--- src/rtl/tank_level_ctrl.sv ---
// rtl/tank_level_ctrl.sv - hysteresis fill/consume supervisor for the tank level block
// Registered FSM: IDLE/FILLING/SERVING/FAULT with stall detection and a saturating refill counter.
module tank_level_ctrl #(
   parameter logic [7:0] LOW_MARK    = 8'd32,
   parameter logic [7:0] HIGH_MARK   = 8'd200,
   parameter int         STALL_LIMIT = 16
) (
   input  logic       clk,
   input  logic       rst,
   input  logic [7:0] height,
   input  logic       error,
   input  logic       demand,
   input  logic       clear,
   output logic       fill,
   output logic       consume,
   output logic       alarm,
   output logic [2:0] state,
   output logic [7:0] refill_count
);

   typedef enum logic [2:0] {
      S_IDLE    = 3'd0,
      S_FILLING = 3'd1,
      S_SERVING = 3'd2,
      S_FAULT   = 3'd3
   } state_t;

   localparam logic [7:0] STALL_LIM8 = 8'(STALL_LIMIT);

   state_t     r_state;
   logic [7:0] r_stall;
   logic [7:0] r_prev;
   logic [7:0] r_count;

   state_t     w_next;
   logic [7:0] w_stall_next;
   logic [7:0] w_stall_inc;
   logic       w_refill_done;

   always_comb begin
      w_next        = r_state;
      w_stall_next  = 8'd0;
      w_refill_done = 1'b0;
      w_stall_inc   = (height <= r_prev) ? (r_stall + 8'd1) : 8'd0;
      case (r_state)
         S_IDLE: begin
            if (error)                              w_next = S_FAULT;
            else if (height < LOW_MARK)             w_next = S_FILLING;
            else if (demand && (height != 8'd0))    w_next = S_SERVING;
         end
         S_FILLING: begin
            // High mark beats the stall limit when both land on the same edge.
            if (error) begin
               w_next = S_FAULT;
            end else if (height >= HIGH_MARK) begin
               w_next        = S_IDLE;
               w_refill_done = 1'b1;
            end else if (w_stall_inc >= STALL_LIM8) begin
               w_next = S_FAULT;
            end else begin
               w_stall_next = w_stall_inc;
            end
         end
         S_SERVING: begin
            if (error)                   w_next = S_FAULT;
            else if (height < LOW_MARK)  w_next = S_FILLING;
            else if (!demand)            w_next = S_IDLE;
         end
         S_FAULT: begin
            if (clear && !error)         w_next = S_IDLE;
         end
         default:                        w_next = S_IDLE;
      endcase
   end

   always_ff @(posedge clk) begin
      if (rst) begin
         r_state <= S_IDLE;
         r_stall <= 8'd0;
         r_prev  <= 8'd0;
         r_count <= 8'd0;
         fill    <= 1'b0;
         consume <= 1'b0;
         alarm   <= 1'b0;
      end else begin
         r_state <= w_next;
         r_stall <= w_stall_next;
         r_prev  <= height;
         if (w_refill_done && (r_count != 8'hFF))
            r_count <= r_count + 8'd1;
         fill    <= (w_next == S_FILLING);
         consume <= (w_next == S_SERVING);
         alarm   <= (w_next == S_FAULT);
      end
   end

   assign state        = r_state;
   assign refill_count = r_count;

endmodule
--- config.mk ---
export PLATFORM = asap7
export DESIGN_NAME = tank_level_ctrl
export DESIGN_NICKNAME = d
export VERILOG_FILES = /design/src/rtl/tank_level_ctrl.sv
export SDC_FILE = /design/constraint.sdc
export NUM_CORES = 1
export LEC_CHECK = 0
export BUFFER_PORTS_ARGS = -buffer_cell BUFx2_ASAP7_75t_R
export CAP_MARGIN = 20
export CORE_MARGIN = 1
export CORE_UTILIZATION = 42
export CORNER = WC
export CTS_CLUSTER_DIAMETER = 50
export CTS_CLUSTER_SIZE = 28
export DETAILED_ROUTE_END_ITERATION = 8
export HOLD_SLACK_MARGIN = 6.0
export PLACE_DENSITY_LB_ADDON = 0.25
export SLEW_MARGIN = 25
export SYNTH_ARGS = -nofsm -noshare
export SYNTH_HDL_FRONTEND = slang
export SYNTH_SLANG_ARGS = --single-unit
export TNS_END_PERCENT = 50
--- constraint.sdc ---
# times in ps, capacitances in fF
create_clock -name clk -period 560 [get_ports clk]
set_clock_uncertainty 10 [all_clocks]
set_input_delay 56 -clock clk [delete_from_list [all_inputs] [get_ports clk]]
set_output_delay 56 -clock clk [all_outputs]
set_load 2 [all_outputs]
==> qor.txt, run 1 <==
Outcome - completed
Final TNS setup - 0 ps
Final core utilization - 0.525
Seq/Total Area, Yosys - 0.406
Worst-margin pin slew - 189 ps
Vias/cell - 5.68
Max clock buf depth - 2
Crit path launch type - register
M3 usage - 0.110
First-pass GRT wire length - 536 um
Simple-Gate Fraction of Synth Area - 0.317
Starting DRT DRC Count - 21
Cell taking the most area after synthesis - DFFHQNx1
Placed Area - 23.8 um2
Post_cts resized - 0
Xor and xnor fraction of the mapped netlist area - 0.0771
Total gr overflow - 0
Seq. cell area - 8.46 um2
Drt first pass iters - 2
Largest net degree at the start of global routing - 19
Core area - 47.0 um2
Crit path time final - 458 ps
WP data arrival - 502 ps
Synthesized netlist cell count - 151
Reg2reg path depth - 6
Filler cells - 267
Ys async rst share - 0
Multi-input combinational cell area - 11.0 um2
Vias in the first global route - 1,336
Critical path class - reg -> reg
Worst-path clk slew - 42 ps
Avg Inst Size Synth - 0.138 um2
Maxcap violations - 0
Number of diodes - 0
Die Y - 9.04 um
Final period util - 0.819
Flops & latches, synth - 29
Root buf cell - BUFx2
# DRC - 0
RSZ-0062 raised after global routing - no
Total global routing track utilization - 0.0544
CTS tree - done
Area contributors post-synth - DFFHQNx1 41%, AND2x2 6.7%, XOR2x2 6.2%, INVx1 3.8%, NAND2x1 3.8%
Hold depth - 2
Finished Layout Cells - 237
Compound-gate portion of the synthesized area - 0.123
Clock sinks - 29
Initial core utilization - 0.442
PD cells - 3730 nW/um2
GPL Wtd Cong - 0.486
Headroom to the max-slew limit - 0.411
Rows - 25
CP required - 604 ps
CP max FO - 7
Setup bufs post-CTS - 0
M2 usage - 0.0969
Placed cell count - 226
Synth warn - 1
Worst Setup End Kind - register
Max VDD drop - 820 uV
GR Util M4 - 0.0323
Leakage - 283 nW
I/O Pins - 27
Port-buffer cells - 25
Area delta synth->final - 18.6%
Mapped Area - 20.8 um2
Synth top area share - 0.406
F_max - 2180 MHz
Post-synth top cells - 29 x DFFHQNx1, 18 x INVx1, 16 x AND2x2
WL/cell - 1.35 um
Adder-cell share of the synthesized area - 0.0126
Final Setup Violations - 0
Netlist cell types - 37
Post-CTS Hold Fix Bufs - 3
Post-synth top flop - DFFHQNx1
HPWL after DPL - 261 um
Antenna-violating nets left - 0
Die ar. - 81.7 um2
Num CTS Buffers - 5
Worst skew pair latency - 72 ps
Layer with the highest usage - M3
WHS - 13.0 ps
Final hold vios - 0
Largest family of logic cells by synthesized area - simple AND/OR/NAND/NOR gates
Slew Limit Fails - 0
Final wirelength - 321 um
Hold/Removal Path Class - in -> reg
H-tree levels - 2
Die Wd - 9.04 um
Layout net count - 200
Vias - 1,347
Top-count cell post-synth - DFFHQNx1
Finished Cell Area - 24.7 um2
Proportion of layout cells with a drive suffix above 1 - 0.455
-- worst paths after layout --
path                    from              end  slack, ps
min                height[4]        r_prev[4]         13
max reg2reg       r_stall[0]             fill        102
min reg2reg  refill_count[7]  refill_count[6]         80
max               r_stall[0]             fill        102
-- cells by family (layout without fill, tap and decap cells) --
| group | count (synthesis) | in the layout |
|---|---|---|
| other | 1 | 5 |
| AO/OA/AOI/OAI | 20 | 20 |
| adder cells (fa/ha/maj) | 2 | 2 |
| XOR/XNOR | 10 | 10 |
| flip-flops | 29 | 29 |
| AND/OR/NAND/NOR | 66 | 66 |
| buffers and inverters | 23 | 55 |
-- metal layers --
metal  up-vias  routed length, um  part of all wire
M4          17                 23             0.072
M6           0                  0                 0
M3          43                167              0.52
M7           -                  0                 0
M5           0                 14             0.044
M2         709                116              0.36
M1         578                  -                 -
-- worst max-delay path: stages, from the launching register on --
cell and delay [ps]:
DFFHQNx1 109, OR4x1 93, OR5x1 91, AO31x2 33
OA211x2 47, OA21x2 35, NOR3x1 23
-- area by class of cell --
type,count,share of cell area
inverters,19,0.0343
flip-flops and latches,29,0.343
repair buffers,29,0.0857
tie cells,5,0.00887
multi-input cells,98,0.447
clock buffers,7,0.0225
well taps,50,0.0591
-- cells in the final DEF, fill, tap and decap left out, types with 5 or more instances in the layout --
master,count
INVx1,18
TIELOx1,5
XOR2x2,8
OR3x1,9
DFFHQNx1,29
NAND2x1,9
BUFx2,35
AND2x2,16
AND3x1,8
-- state kept, by name (all words and copies together), names as in the netlist --
register and count:
alarm 1, consume 1, fill 1, r_prev 8, r_stall 8, refill_count 8, state 2
-- power by group --
group	internal [W]	switching [W]	total [W]
registers	0.0000495	0.00000149	0.0000511
logic	0.00000792	0.00000653	0.0000147
clock network	0.0000110	0.0000154	0.0000263
-- metrics by stage --
step | setup slack (ps) | power, W
detailed placement | 88.6 | 0.0000673
floorplan | 121 | 0.0000640
finish | 102 | 0.0000921
global placement | 92.0 | 0.0000671
CTS | 101 | 0.0000926
global route | 91.3 | 0.0000946
Note: power is estimated with default switching activity, not from simulation.
==> run 2: changes to the inputs <==
- clock period: 560 -> 470 ps (I/O delays scaled with it)
==> run 2 against run 1 <==
Worst setup slack worse by 80 ps. Fmax is 2.3% higher. Routed wire length rose by 0.62%. Power is 31% higher. Core utilization up 2.5 points. Global-route usage is 0.12 points higher. Sequential power rose by 19%. Sequential share of layout area shrank 1.6 points. Clock power grew 56%. Critical path type unchanged.
==> qor.txt, run 2 (synthesis gave the netlist of run 1 again) <==
Largest net degree at the start of global routing - 11 (was 19)
Die Wd - 9.04 um (unchanged)
FF-to-FF setup slack - 22 ps (was 102 ps)
Headroom to the max-slew limit - 0.695 (was 0.411)
Post-CTS Hold Fix Bufs - 10 (was 3)
Final Setup Violations - 0 (unchanged)
CP Buf/Inv Count - 0 (unchanged)
Max VDD drop - 987 uV (was 820 uV)
Total global routing track utilization - 0.0556 (was 0.0544)
Layout net count - 213 (was 200)
Starting DRT DRC Count - 16 (was 21)
CP max FO - 7 (unchanged)
Outcome - completed (unchanged)
Seq. cell area - 8.46 um2 (unchanged)
HPWL after DPL - 262 um (was 261 um)
PD cells - 4650 nW/um2 (was 3730 nW/um2)
Setup bufs post-CTS - 0 (unchanged)
Most common library cell in the layout ignoring fill and taps - BUFx2 (unchanged)
Core area - 47.0 um2 (unchanged)
Top Family by Delay on Critical Path - simple AND/OR/NAND/NOR gates (unchanged)
Hold Crit Start - height[2] (was height[4])
Worst setup endpoint - fill (unchanged)
Crit path time final - 448 ps (was 458 ps)
Final TNS setup - 0 ps (unchanged)
Leakage - 303 nW (was 283 nW)
Multi-input combinational cell area - 11.0 um2 (unchanged)
Slowest cell on the critical path - DFFHQNx1 (unchanged)
Num CTS Buffers - 5 (unchanged)
Finished Layout Cells - 251 (was 237)
Antenna-violating nets left - 0 (unchanged)
Port-buffer cells - 25 (unchanged)
CP cell instances - OR4x1, OR5x1, AO31x2, OA211x2, OA21x2, NOR3x1 (unchanged)
Vias/cell - 5.57 (was 5.68)
WP data arrival - 492 ps (was 502 ps)
Crit path launch type - register (unchanged)
Worst-path clk slew - 42 ps (about the same)
Vias - 1,399 (was 1,347)
Worst r2r src - r_stall[2] (was r_stall[0])
Area delta synth->final - 24.3% (was 18.6%)
Worst R2R End - fill (unchanged)
WP depth - 6 (unchanged)
F_max - 2230 MHz (was 2180 MHz)
M3 Wirelength - 165 um (was 167 um)
Maxcap violations - 0 (unchanged)
Slew Limit Fails - 0 (unchanged)
Worst-margin pin slew - 97.6 ps (was 189 ps)
# DRC - 0 (unchanged)
GPL Wtd Cong - 0.494 (was 0.486)
First-pass GRT wire length - 560 um (was 536 um)
Reg2reg path depth - 6 (unchanged)
Critical path class - reg -> reg (unchanged)
WL/cell - 1.29 um (was 1.35 um)
Total gr overflow - 0 (unchanged)
H-tree levels - 2 (unchanged)
Final period util - 0.954 (was 0.819)
M2 Wirelength - 115 um (was 116 um)
Hold/Removal Path Class - in -> reg (unchanged)
Worst skew pair latency - 75 ps (was 72 ps)
Most frequent cells in the layout - 47 x BUFx2, 29 x DFFHQNx1, 18 x INVx1, 16 x AND2x2 (was 35 x BUFx2, 29 x DFFHQNx1, 18 x INVx1, 16 x AND2x2)
Final wirelength - 323 um (was 321 um)
Placed cell count - 233 (was 226)
CTS tree - done (unchanged)
Die ar. - 81.7 um2 (unchanged)
Vias in the first global route - 1,412 (was 1,336)
Rows - 25 (unchanged)
RSZ-0062 raised after global routing - no (unchanged)
WL M4 - 27 um (was 23 um)
I/O Pins - 27 (unchanged)
Initial core utilization - 0.442 (unchanged)
Proportion of layout cells with a drive suffix above 1 - 0.493 (was 0.455)
Max clock buf depth - 2 (unchanged)
Worst path max stage delay - 98 ps (was 109 ps)
Post_cts resized - 0 (unchanged)
Number of diodes - 0 (unchanged)
Worst Setup End Kind - register (unchanged)
Final hold vios - 0 (unchanged)
Worst Setup SP - r_stall[2] (was r_stall[0])
CP required - 513 ps (was 604 ps)
Clock sinks - 29 (unchanged)
Root buf cell - BUFx2 (unchanged)
Uppermost layer routed - M5 (unchanged)
Drt first pass iters - 3 (was 2)
Die Y - 9.04 um (unchanged)
Filler cells - 248 (was 267)
## run 2: changes by cell type in the layout (fill, tap and decap cells not counted), sizes merged
cell  change
BUF      +14
## run 2: layout make-up
type                    count  share of cell area
multi-input cells          98               0.426
tie cells                   5             0.00846
well taps                  50              0.0564
flip-flops and latches     29               0.327
clock buffers               8              0.0310
repair buffers             42               0.118
inverters                  19              0.0327
## run 2: report_power, final
group	switching, W	internal [W]	total [W]
clock	0.0000195	0.0000214	0.0000409
combinational	0.00000821	0.0000102	0.0000187
sequential	0.00000155	0.0000590	0.0000606
total	0.0000293	0.0000906	0.000120
## run 2: how the worst min path moves through the flow
stage                      endpoint  cells past startpoint
global route              r_prev[2]                      3
detailed placement  refill_count[6]                      2
finish                    r_prev[2]                      3
floorplan           refill_count[6]                      1
CTS                       r_prev[2]                      3
global placement    refill_count[6]                      2
## run 2: layer usage
metal | up-vias | GRT usage
M1 | 605 | -
M2 | 712 | 0.0973
M3 | 64 | 0.120
M4 | 18 | 0.0302
M5 | 0 | 0.0224
M6 | 0 | 0
M7 | - | 0
## run 2: worst reg2reg max path, stage by stage, from the launching register on
cell and delay, ps:
DFFHQNx1 98, OR4x1 94, OR5x1 92, AO31x2 33, OA211x2 47, OA21x2 35, NOR3x1 22
## run 2: per-stage QoR
| stage | worst slack (ps) | total power (W) | hold WS, ps | cell area [um2] | utilization |
|---|---|---|---|---|---|
| after floorplan | 31.1 | 0.0000762 | 30.0 | 21.0 | - |
| after global placement | 25.2 | 0.0000803 | 67.2 | 24.3 | 0.518 |
| after detailed placement | 21.4 | 0.0000806 | 68.2 | 24.3 | 0.518 |
| after CTS | 20.0 | 0.000121 | 19.2 | 25.9 | 0.550 |
| after global routing | 7.53 | 0.000123 | 17.0 | 25.9 | 0.550 |
| final | 21.8 | 0.000120 | 21.5 | 25.9 | 0.550 |
